**src/rtl/set_mode_ctrl.sv**
```systemverilog
// set_mode_ctrl: front-panel controller for the clock/alarm subsystem. Debounces the
//   mode/select/increment buttons and steps a mode FSM that drives the setting
//   interface of the timekeeper and alarm blocks, with long-press auto-repeat.
// Latency: a raw edge reaches the debounced level 2 sync + DEBOUNCE_CYCLES edges later;
//   state and inc_pulse update on the edge after the press event. No backpressure.
// Ports: clk/rst (sync, active-high); btn_mode/btn_sel/btn_inc raw async buttons;
//   time_set_en/alarm_set_en/set_hr_or_min setting selects; inc_pulse one-cycle strobe;
//   state_code FSM state for display.
module set_mode_ctrl #(
   parameter int DEBOUNCE_CYCLES   = 500000,
   parameter int LONG_PRESS_CYCLES = 25000000,
   parameter int REPEAT_CYCLES     = 5000000,
   parameter int TIMEOUT_CYCLES    = 500000000,
   parameter int CNT_W             = 32
) (
   input  logic       clk,
   input  logic       rst,
   input  logic       btn_mode,
   input  logic       btn_sel,
   input  logic       btn_inc,
   output logic       time_set_en,
   output logic       alarm_set_en,
   output logic       set_hr_or_min,
   output logic       inc_pulse,
   output logic [2:0] state_code
);

   typedef enum logic [2:0] {
      S_RUN   = 3'd0,
      S_T_HR  = 3'd1,
      S_T_MIN = 3'd2,
      S_A_HR  = 3'd3,
      S_A_MIN = 3'd4
   } state_t;

   localparam logic [CNT_W-1:0] DEB_LAST = CNT_W'(DEBOUNCE_CYCLES - 1);
   localparam logic [CNT_W-1:0] LP_LAST  = CNT_W'(LONG_PRESS_CYCLES - 1);
   localparam logic [CNT_W-1:0] RP_LAST  = CNT_W'(REPEAT_CYCLES - 1);
   localparam logic [CNT_W-1:0] TO_LAST  = CNT_W'(TIMEOUT_CYCLES - 1);

   // Button vectors: bit 0 = mode, bit 1 = sel, bit 2 = inc.
   logic [2:0]       w_btn_raw;
   logic [2:0]       r_sync1;
   logic [2:0]       r_sync2;
   logic [2:0]       r_deb;
   logic [2:0]       r_deb_q;
   logic [CNT_W-1:0] r_deb_cnt [3];

   logic [2:0]       w_press;
   logic             w_mode_ev;
   logic             w_sel_ev;
   logic             w_inc_ev;
   logic             w_any_ev;

   state_t           r_state;
   state_t           w_state_nxt;
   logic             w_set_state;
   logic             w_state_hold;
   logic             w_timeout;
   logic [CNT_W-1:0] r_to_cnt;

   logic             r_rep_act;
   logic             r_rep_first;
   logic [CNT_W-1:0] r_rep_cnt;
   logic [CNT_W-1:0] w_rep_lim;
   logic             w_rep_fire;
   logic             r_inc_pulse;

   assign w_btn_raw = {btn_inc, btn_sel, btn_mode};

   // Synchroniser and debounce: the accepted level follows the synchronised level
   // only after it has differed for DEBOUNCE_CYCLES consecutive cycles.
   always_ff @(posedge clk) begin
      if (rst) begin
         r_sync1 <= '0;
         r_sync2 <= '0;
         r_deb   <= '0;
         r_deb_q <= '0;
         for (int i = 0; i < 3; i++) r_deb_cnt[i] <= '0;
      end else begin
         r_sync1 <= w_btn_raw;
         r_sync2 <= r_sync1;
         r_deb_q <= r_deb;
         for (int i = 0; i < 3; i++) begin
            if (r_sync2[i] != r_deb[i]) begin
               if (r_deb_cnt[i] == DEB_LAST) begin
                  r_deb[i]     <= r_sync2[i];
                  r_deb_cnt[i] <= '0;
               end else begin
                  r_deb_cnt[i] <= r_deb_cnt[i] + 1'b1;
               end
            end else begin
               r_deb_cnt[i] <= '0;
            end
         end
      end
   end

   // Press events with mode > sel > inc priority; lower ones are dropped, not queued.
   assign w_press   = r_deb & ~r_deb_q;
   assign w_mode_ev = w_press[0];
   assign w_sel_ev  = w_press[1] & ~w_press[0];
   assign w_inc_ev  = w_press[2] & ~(|w_press[1:0]);
   assign w_any_ev  = |w_press;

   assign w_set_state  = (r_state != S_RUN);
   // A press in the same cycle keeps the set state alive, so it wins over timeout.
   assign w_timeout    = w_set_state && (r_to_cnt == TO_LAST) && !w_any_ev;
   assign w_state_hold = (w_state_nxt == r_state);

   always_ff @(posedge clk) begin
      if (rst) r_state <= S_RUN;
      else     r_state <= w_state_nxt;
   end

   always_comb begin
      w_state_nxt   = r_state;
      time_set_en   = 1'b0;
      alarm_set_en  = 1'b0;
      set_hr_or_min = 1'b0;

      if (w_mode_ev) begin
         case (r_state)
            S_RUN:            w_state_nxt = S_T_HR;
            S_T_HR, S_T_MIN:  w_state_nxt = S_A_HR;
            default:          w_state_nxt = S_RUN;
         endcase
      end else if (w_sel_ev) begin
         case (r_state)
            S_T_HR:  w_state_nxt = S_T_MIN;
            S_T_MIN: w_state_nxt = S_T_HR;
            S_A_HR:  w_state_nxt = S_A_MIN;
            S_A_MIN: w_state_nxt = S_A_HR;
            default: w_state_nxt = r_state;
         endcase
      end else if (w_timeout) begin
         w_state_nxt = S_RUN;
      end

      case (r_state)
         S_T_HR:  time_set_en = 1'b1;
         S_T_MIN: begin time_set_en = 1'b1; set_hr_or_min = 1'b1; end
         S_A_HR:  alarm_set_en = 1'b1;
         S_A_MIN: begin alarm_set_en = 1'b1; set_hr_or_min = 1'b1; end
         default: ;
      endcase
   end

   // Idle timeout: cleared on any press event and on every state entry.
   always_ff @(posedge clk) begin
      if (rst || !w_set_state || w_any_ev || !w_state_hold) r_to_cnt <= '0;
      else                                                 r_to_cnt <= r_to_cnt + 1'b1;
   end

   // Auto-repeat: armed only by an accepted inc press in a set state. The first repeat
   // waits LONG_PRESS_CYCLES after the press pulse, later ones REPEAT_CYCLES apart.
   assign w_rep_lim  = r_rep_first ? LP_LAST : RP_LAST;
   assign w_rep_fire = r_rep_act && r_deb[2] && w_state_hold && (r_rep_cnt == w_rep_lim);

   always_ff @(posedge clk) begin
      if (rst) begin
         r_rep_act   <= 1'b0;
         r_rep_first <= 1'b0;
         r_rep_cnt   <= '0;
         r_inc_pulse <= 1'b0;
      end else begin
         r_inc_pulse <= (w_inc_ev && w_set_state) || w_rep_fire;
         if (w_inc_ev && w_set_state) begin
            r_rep_act   <= 1'b1;
            r_rep_first <= 1'b1;
            r_rep_cnt   <= '0;
         end else if (!r_rep_act || !r_deb[2] || !w_state_hold) begin
            r_rep_act <= 1'b0;
            r_rep_cnt <= '0;
         end else if (w_rep_fire) begin
            r_rep_first <= 1'b0;
            r_rep_cnt   <= '0;
         end else begin
            r_rep_cnt <= r_rep_cnt + 1'b1;
         end
      end
   end

   assign inc_pulse  = r_inc_pulse;
   assign state_code = r_state;

endmodule
```
**config.mk**
```make
export PLATFORM = ihp-sg13g2
export DESIGN_NAME = set_mode_ctrl
export DESIGN_NICKNAME = d
export VERILOG_FILES = /design/src/rtl/set_mode_ctrl.sv
export SDC_FILE = /design/constraint.sdc
export NUM_CORES = 1
export LEC_CHECK = 0
export BUFFER_PORTS_ARGS = -buffer_cell sg13g2_buf_2
export CAP_MARGIN = 20
export CORE_MARGIN = 17
export CORE_UTILIZATION = 45
export CTS_CLUSTER_SIZE = 7
export DETAILED_ROUTE_END_ITERATION = 8
export SLEW_MARGIN = 40
export SYNTH_ARGS = -nofsm -noshare
export SYNTH_HDL_FRONTEND = slang
export SYNTH_SLANG_ARGS = --single-unit
```
**constraint.sdc**
```tcl
create_clock -name clk -period 1.35 [get_ports clk]
set_input_delay 0.2025 -clock clk [delete_from_list [all_inputs] [get_ports clk]]
set_output_delay 0.2025 -clock clk [all_outputs]
set_load 0.02 [all_outputs]
```
==> flow_summary.rst, run 1 <==
.. list-table::
   :header-rows: 1

   * - Metric
     - Value
   * - Pint
     - 10.7 mW
   * - Number of different library cells in the post-synthesis netlist
     - 32
   * - Crit path launch type
     - register
   * - Clock root buffer master
     - buf_8
   * - Fin nets
     - 1,335
   * - Endpoint of the worst register-to-register path
     - r_to_cnt[25]
   * - Maximum level of the CTS H-tree
     - 5
   * - Kind of end point of the critical path
     - register
   * - Most frequent cell after synthesis
     - nor2_1
   * - Starting utilization of the core area
     - 46.3%
   * - Number of nets with antenna violations after routing
     - 0
   * - Worst slew margin
     - 90.7%
   * - Startpoint of the worst register-to-register path
     - r_to_cnt[3]
   * - Vias in the first global route
     - 6,913
   * - Launching element of the worst setup path
     - r_to_cnt[3]
   * - Die Outline Area
     - 50,100 um2
   * - Most used flip-flop cell after synthesis
     - dfrbpq_1
   * - Clock tree from TritonCTS
     - built
   * - Syn. warnings
     - 1
   * - Clock share of power
     - 41.8%
   * - Number of pins with negative max-slew slack in the final report
     - 0
   * - Antenna diodes
     - 0
   * - Sequential area share after synthesis
     - 53.8%
   * - Initial drt markers
     - 195
   * - Number of ports placed on the die boundary
     - 12
   * - Peak supply drop
     - 14.9 mV
   * - Dominant cells by area after synthesis
     - dfrbpq_1 54%, nor2_1 8.2%, xor2_1 8.1%
   * - Reg clk slew, reported paths
     - 30 ps
   * - Die boundary width
     - 224 um
   * - Number of filler instances in the final layout
     - 1,860
   * - Worst slew pin tran
     - 233 ps
   * - Highest-delay cell along the critical path
     - nand4_1
   * - Number of I/O port buffers
     - 11
   * - Ordered cell list for the critical path
     - and4_1, nand4_1, buf_4, nor3_1, nand4_1, xor2_1, nor2_1
   * - Count of buffering cells on the critical path with inverters included
     - 1
   * - Routed wire length
     - 23,800 um
   * - Detailed Routing Iterations Pass 1
     - 4
   * - Type of the most critical hold path
     - register to register
   * - Power per unit of standard cell area
     - 598 nW/um2
   * - Reported leakage power
     - 982 nW
   * - Number of vias per cell
     - 5.00
   * - Worst Setup Path Type
     - register to register
   * - Hold Path Stages
     - 1
   * - Overflow left after global routing
     - 0
   * - Final critical-path share of the clock period
     - 100%
   * - Largest driver fanout on the critical path
     - 6
   * - Area share of the largest cell type after synthesis
     - 53.8%
   * - Average size of a mapped cell
     - 17.4 um2
   * - Final setup violation count
     - 1
   * - Result of the run
     - complete, but fails checks
   * - Synthesized instance count
     - 931
   * - Tap cell instance count
     - 0
   * - Register share of total power
     - 57.2%
   * - Depth of the worst register-to-register path
     - 7
   * - NetSw
     - 1.77 mW
   * - Comb pwr share
     - 0.9%
   * - Data arrival time of the critical path
     - 1600 ps
   * - Average detailed-routed wire length per instance
     - 17.8 um
   * - Crit-path leading delay family
     - simple AND/OR/NAND/NOR gates
   * - Area of the placeable core
     - 35,000 um2
   * - Final critical-path setup slack
     - -3.86 ps
   * - Worst-case register-to-register setup slack
     - -4 ps
   * - Final hold vios
     - 0
   * - Placer Congestion
     - 0.457
   * - Most numerous cell types in the synthesized netlist
     - 184 x nor2_1, 178 x dfrbpq_1, 90 x xor2_1
   * - RSZ-0062 raised after global routing
     - true
   * - Total area of multi-input combinational cells
     - 7120 um2
   * - Hold WS
     - 257 ps
   * - Crit path depth
     - 7
   * - Combined area of all synthesized cells
     - 16,200 um2
   * - Delay contributed by the slowest stage of the critical path
     - 220 ps
   * - Row count
     - 49
   * - Die height
     - 224 um
   * - Number of antenna violations at the first check in global routing
     - 0
   * - Storage cell area
     - 8730 um2
   * - Max Buffers Root-to-Sink
     - 3
   * - Pins over their fanout limit
     - 1
   * - Number of flip-flops and latches in the synthesized netlist
     - 178
   * - CP most frequent cell
     - nand4_1
   * - Global-route wire length before repair
     - 39,000 um
   * - Worst path required time
     - 1600 ps
   * - Pin count of the biggest net entering global routing
     - 17
   * - Total vias in the final route
     - 6,716
   * - Worst Skew
     - 7.04 ps
   * - GRT Overall Usage
     - 6.25%
   * - Number of max-cap violations
     - 0
   * - Violations in the final reports
     - max-fanout violations, negative setup slack
   * - Post-route DRC
     - 0
   * - Highest clock rate
     - 0.739 GHz
   * - Leading area contributor after synthesis
     - dfrbpq_1
   * - Switching part of the total power
     - 14.2%
   * - Min Tclk post-route
     - 1350 ps
   * - Estimated wirelength of the detail-placed design
     - 16,900 um
   * - Crit path to
     - r_to_cnt[25]
   * - Clock latency on the worst-skew pair
     - 380 ps
   * - Total Power Consumption
     - 12.5 mW
   * - Growth of design area from synthesis to finish
     - 29.0%
   * - Ratio of cells with drive above 1 in the final layout
     - 12.7%
   * - Number of clock sinks
     - 178
   * - Number of buffers inserted during clock tree synthesis
     - 49
==> registers in the layout (all words and copies together) (netlist names) <==
register and flops:
r_rep_first 1, r_rep_cnt 32, r_deb_cnt 96, r_rep_act 1, r_sync1 3, r_deb_q 3, r_sync2 3, r_deb 3
r_to_cnt 32, inc_pulse 1, state_code 3
==> area by class of cell <==
cell class              count  area share (%)
clock buffers              49            7.19
flip-flops and latches    178            41.7
multi-input cells         672            34.0
clock inverters            14           0.364
repair buffers            231            9.96
tie cells                 178            6.18
inverters                  20           0.520
==> power groups by stage <==
stage	Combinational, mW	Clock, mW	Sequential, mW
final	0.115	5.23	7.16
after global routing	0.135	5.56	7.15
after CTS	0.107	5.32	7.15
after detailed placement	0.0980	0	7.22
after global placement	0.0973	0	7.22
after floorplan	0.0757	0	7.22
==> worst min path at each step <==
stage	from	endpoint	slack, ps
final	r_sync1[1]	r_sync2[1]	260
after global routing	r_sync1[1]	r_sync2[1]	260
after CTS	r_sync1[1]	r_sync2[1]	260
after detailed placement	r_sync1[1]	r_sync2[1]	250
after global placement	r_sync1[2]	r_sync2[2]	250
after floorplan	r_sync1[0]	r_sync2[0]	250
==> worst register-to-register path: cells and delay by family, from the launching register on <==
family / cells / stage delay, ps
DFF: 1 / 180
and+or+nand+nor: 5 / 770
xor gates and xnor gates: 1 / 150
buffers and inverters: 1 / 120
==> routing by layer <==
layer / track usage, % / routed length, um / vias to the layer above
Metal1: - / - / 3865
Metal2: 15.8 / 13700 / 2780
Metal3: 9.82 / 9750 / 71
Metal4: 0 / 418 / 0
Metal5: 0 / 0 / -
==> cell families (layout without fill, tap and decap cells) <==
family | after synthesis | in the layout | share of synthesized area [%]
AOI/OAI and AO/OA | 23 | 23 | 1.38
xor gates and xnor gates | 158 | 158 | 14.1
buffers and inverters | 80 | 314 | 3.69
DFF | 178 | 178 | 53.8
muxes | 1 | 1 | 0.112
other | 1 | 178 | 0.0448
and+or+nand+nor | 490 | 490 | 26.9
==> cells in the final DEF (no fill, tap or decap), drive strengths merged <==
master,n
buf,275
nor2,185
tiehi,178
dfrbpq,178
xor2,90
nand2,75
xnor2,68
nand3,44
nand4,41
inv,34
nor4,33
nor2b,20
and4,20
nor3,17
and2,14
nand2b,14
and3,11
o21ai,10
a21oi,9
or3,6
or2,6
dlygate4sd3,5
nand3b,3
a221oi,2
a22oi,2
or4,1
mux2,1
==> through the flow <==
step / setup TNS [ps] / cell area, um2 / utilization [%] / cells / worst slack (ps)
after floorplan: -5.58 / 17500 / - / 1108 / -5.58
after global placement: -1150 / 18500 / 52.7 / 1227 / -65.8
after detailed placement: -1200 / 18500 / 52.7 / 1227 / -46.3
after CTS: -24.9 / 20300 / 57.9 / 1302 / -14.5
after global routing: -2340 / 20900 / 59.7 / 1342 / -63.1
final: -3.86 / 20900 / 59.7 / 1342 / -3.86
==> repair_timing <==
action / in CTS / in global routing
hold buffers: 5 / 0
pin swaps: 11 / 50
setup buffers: 7 / 41
gates resized for setup: 18 / 71
setup endpoints to repair: 84 / 159
endpoints found under the hold margin: 4 / 0
(Power assumes the default switching activity.)
==> run 2, diff against run 1 <==
CORE_UTILIZATION = 53   (was 45)
PLACE_DENSITY = 0.75   (was not set)
==> flow_summary.rst, run 2 (synthesis gave the netlist of run 1 again) <==
.. list-table::
   :header-rows: 1

   * - Metric
     - Value
   * - Result of the run
     - complete, but fails checks
   * - Violations in the final reports
     - max-fanout violations, negative setup slack
   * - Vias in the first global route
     - 6,705 (-3.0%)
   * - Estimated wirelength of the detail-placed design
     - 16,400 um (-2.9%)
   * - Commonest cells after routing, fill and taps aside
     - 178 x tiehi, 172 x dfrbpq_1, 157 x nor2_1
   * - Fin nets
     - 1,287 (-3.6%)
   * - Number of antenna violations at the first check in global routing
     - 0 (unchanged)
   * - CP most frequent cell
     - nand4_1
   * - Pins over their fanout limit
     - 1 (unchanged)
   * - Starting utilization of the core area
     - 54.7% (+8.4 points)
   * - Number of pins with negative max-slew slack in the final report
     - 0 (unchanged)
   * - Number of I/O port buffers
     - 11 (unchanged)
   * - Min Tclk post-route
     - 1390 ps (+34.4 ps)
   * - Detailed Routing Iterations Pass 1
     - 4 (unchanged)
   * - Hold Path Stages
     - 3 (+2)
   * - Total Power Consumption
     - 12.5 mW (about the same)
   * - Maximum level of the CTS H-tree
     - 5 (unchanged)
   * - Max Buffers Root-to-Sink
     - 3 (unchanged)
   * - Row count
     - 45 (-8.2%)
   * - Worst Skew
     - 6.95 ps (-0.0943 ps)
   * - Most common cell after layout, fill and taps aside
     - tiehi
   * - Number of max-cap violations
     - 0 (unchanged)
   * - Highest-delay cell along the critical path
     - nor4_2
   * - Count of buffering cells on the critical path with inverters included
     - 2 (+1)
   * - Global routing usage on Metal3
     - 10.3% (+0.48 points)
   * - Global Route Metal2 Usage
     - 19.7% (+3.8 points)
   * - Die boundary width
     - 209 um (-6.7%)
   * - Global-route wire length before repair
     - 38,900 um (-0.37%)
   * - Reported leakage power
     - 677 nW (-31%)
   * - Clock root buffer master
     - buf_8
   * - Register bank with the most flops
     - r_deb_cnt
   * - Clock latency on the worst-skew pair
     - 370 ps (about the same)
   * - Register share of total power
     - 57.3% (about the same)
   * - GRT Overall Usage
     - 7.24% (+0.99 points)
   * - Depth of the worst register-to-register path
     - 8 (+1)
   * - RSZ-0062 raised after global routing
     - true
   * - Type of the most critical hold path
     - input pin to register
   * - Pint
     - 10.7 mW (about the same)
   * - Kind of end point of the critical path
     - register
   * - Final critical-path share of the clock period
     - 103% (+2.5 points)
   * - Endpoint of the worst register-to-register path
     - r_rep_cnt[25]
   * - Final hold vios
     - 0 (unchanged)
   * - Switching part of the total power
     - 14.2% (about the same)
   * - Average detailed-routed wire length per instance
     - 18.6 um (+4.9%)
   * - Data arrival time of the critical path
     - 1650 ps (+50 ps)
   * - Die Outline Area
     - 43,600 um2 (-13%)
   * - Startpoint of the lowest-slack hold path
     - rst
   * - Cell area after placement
     - 18,300 um2 (-0.82%)
   * - Worst slew pin tran
     - 213 ps (-20.4 ps)
   * - Overflow left after global routing
     - 0 (unchanged)
   * - Number of clock sinks
     - 178 (unchanged)
   * - Tap cell instance count
     - 0 (unchanged)
   * - Hold WS
     - 91.9 ps (-165 ps)
   * - Crit-path leading delay family
     - simple AND/OR/NAND/NOR gates
   * - Largest driver fanout on the critical path
     - 3 (-3)
   * - Final setup violation count
     - 6 (+5)
   * - Clock tree from TritonCTS
     - built
   * - Growth of design area from synthesis to finish
     - 27.6%
   * - Crit path launch type
     - register
   * - Comb pwr share
     - 0.9% (about the same)
   * - Ordered cell list for the critical path
     - nand4_1, buf_2, nor4_2, nand4_1, buf_4, nor4_1, xnor2_1, nor2_2
   * - Highest clock rate
     - 0.720 GHz (-2.5%)
   * - Initial drt markers
     - 362 (+86%)
   * - Number of ports placed on the die boundary
     - 12 (unchanged)
   * - Worst slew margin
     - 91.5% (+0.81 points)
   * - Clock share of power
     - 41.8% (about the same)
   * - NetSw
     - 1.77 mW (about the same)
   * - Number of vias per cell
     - 5.11 (+2.1%)
   * - Most heavily used metal layer in global routing
     - Metal2
   * - Total vias in the final route
     - 6,614 (-1.5%)
   * - Reg clk slew, reported paths
     - 30 ps (about the same)
   * - Startpoint of the worst register-to-register path
     - r_rep_cnt[0]
   * - Placement-stage worst setup slack
     - -19.2 ps (+27.1 ps)
   * - Metal4 global-route usage
     - 0.0803% (+0.080 points)
   * - Pin count of the biggest net entering global routing
     - 17 (unchanged)
   * - Power per unit of standard cell area
     - 604 nW/um2 (+1.0%)
   * - Routed wire length
     - 24,100 um (+1.1%)
   * - Peak supply drop
     - 9.95 mV (-33%)
   * - Placer Congestion
     - 0.455 (-0.50%)
   * - Design area
     - 20,700 um2 (-1.1%)
   * - Die height
     - 209 um (-6.7%)
   * - Final critical-path setup slack
     - -38.3 ps (-34.4 ps)
   * - Worst-case register-to-register setup slack
     - -40 ps (-30 ps)
   * - Post-route DRC
     - 0 (unchanged)
   * - Largest registers ranked by flip-flop count
     - r_deb_cnt: 96 flops, r_rep_cnt: 32 flops, r_to_cnt: 32 flops
   * - Worst path required time
     - 1610 ps (about the same)
   * - Delay contributed by the slowest stage of the critical path
     - 220 ps (about the same)
   * - Ratio of cells with drive above 1 in the final layout
     - 13.5% (+0.86 points)
   * - Number of buffers inserted during clock tree synthesis
     - 49 (unchanged)
   * - Worst Setup Path Type
     - register to register
   * - Antenna diodes
     - 0 (unchanged)
   * - Area of the placeable core
     - 29,600 um2 (-15%)
   * - Worst min-delay path endpoint
     - r_deb_cnt[1][4]
   * - Largest register FFs
     - 96 (unchanged)
   * - Number of nets with antenna violations after routing
     - 0 (unchanged)
run 2: cell types whose count changed in the layout (fill, tap and decap cells not counted), moves of 2 or more:
cell	delta
nor3_2	+2
dlygate4sd3_1	-2
buf_1	-36
buf_2	-13
buf_16	+3
nor3_1	-2
nor2_2	+14
nor2_1	-14
run 2: layout make-up:
class | count | area, um2
multi-input combinational | 672 | 7180
clock buffer | 49 | 1500
timing repair buffer | 183 | 1810
sequential | 178 | 8730
clock inverter | 14 | 76.2
tie | 178 | 1290
inverter | 20 | 109
fill | 1358 | 8940
run 2: power groups by stage:
stage                     sequential, mW  clock [mW]  combinational [mW]
after floorplan                     7.22           0              0.0757
after global placement              7.22           0              0.0936
after detailed placement            7.22           0              0.0942
after CTS                           7.15        5.30               0.100
after global routing                7.15        5.54               0.130
final                               7.16        5.23               0.111
run 2: per-layer routing:
layer	up-vias	routed length (um)
Metal1	3759	-
Metal4	5	574
Metal3	104	9170
Metal5	-	28
Metal2	2746	14300
run 2: worst register-to-register path, delay by kind of cell (launching register included):
kind	cells	stage delay [ps]
xor gates and xnor gates	1	140
buffers and inverters	2	240
and+or+nand+nor	5	710
DFF	1	180
run 2: how the worst max path moves through the flow:
| stage | end | cells after the start | start |
|---|---|---|---|
| final | r_rep_cnt[25] | 8 | r_rep_cnt[0] |
| after global routing | r_rep_cnt[25] | 8 | r_rep_cnt[3] |
| after CTS | r_rep_cnt[6] | 8 | r_to_cnt[12] |
| after detailed placement | r_deb_cnt[2][18] | 7 | r_deb_cnt[2][3] |
| after global placement | r_deb_cnt[2][18] | 7 | r_deb_cnt[2][3] |
| after floorplan | r_rep_cnt[27] | 8 | r_rep_cnt[1] |
run 2: what timing repair did:
item / CTS / global route
endpoints found under the setup margin: 44 / 135
pin swaps: 5 / 73
endpoints found under the hold margin: 3 / 0
hold buffers: 3 / 0
setup buffers: 5 / 20
resized for setup: 13 / 88
run 2: per-stage QoR:
stage | util (%) | TNS (ps) | std cells
after floorplan | - | -5.58 | 1108
after CTS | 67.7 | 0 | 1274
final | 69.8 | -81.0 | 1294
after global routing | 69.8 | -2880 | 1294
after detailed placement | 61.8 | -24.9 | 1203
after global placement | 61.8 | -11.5 | 1203
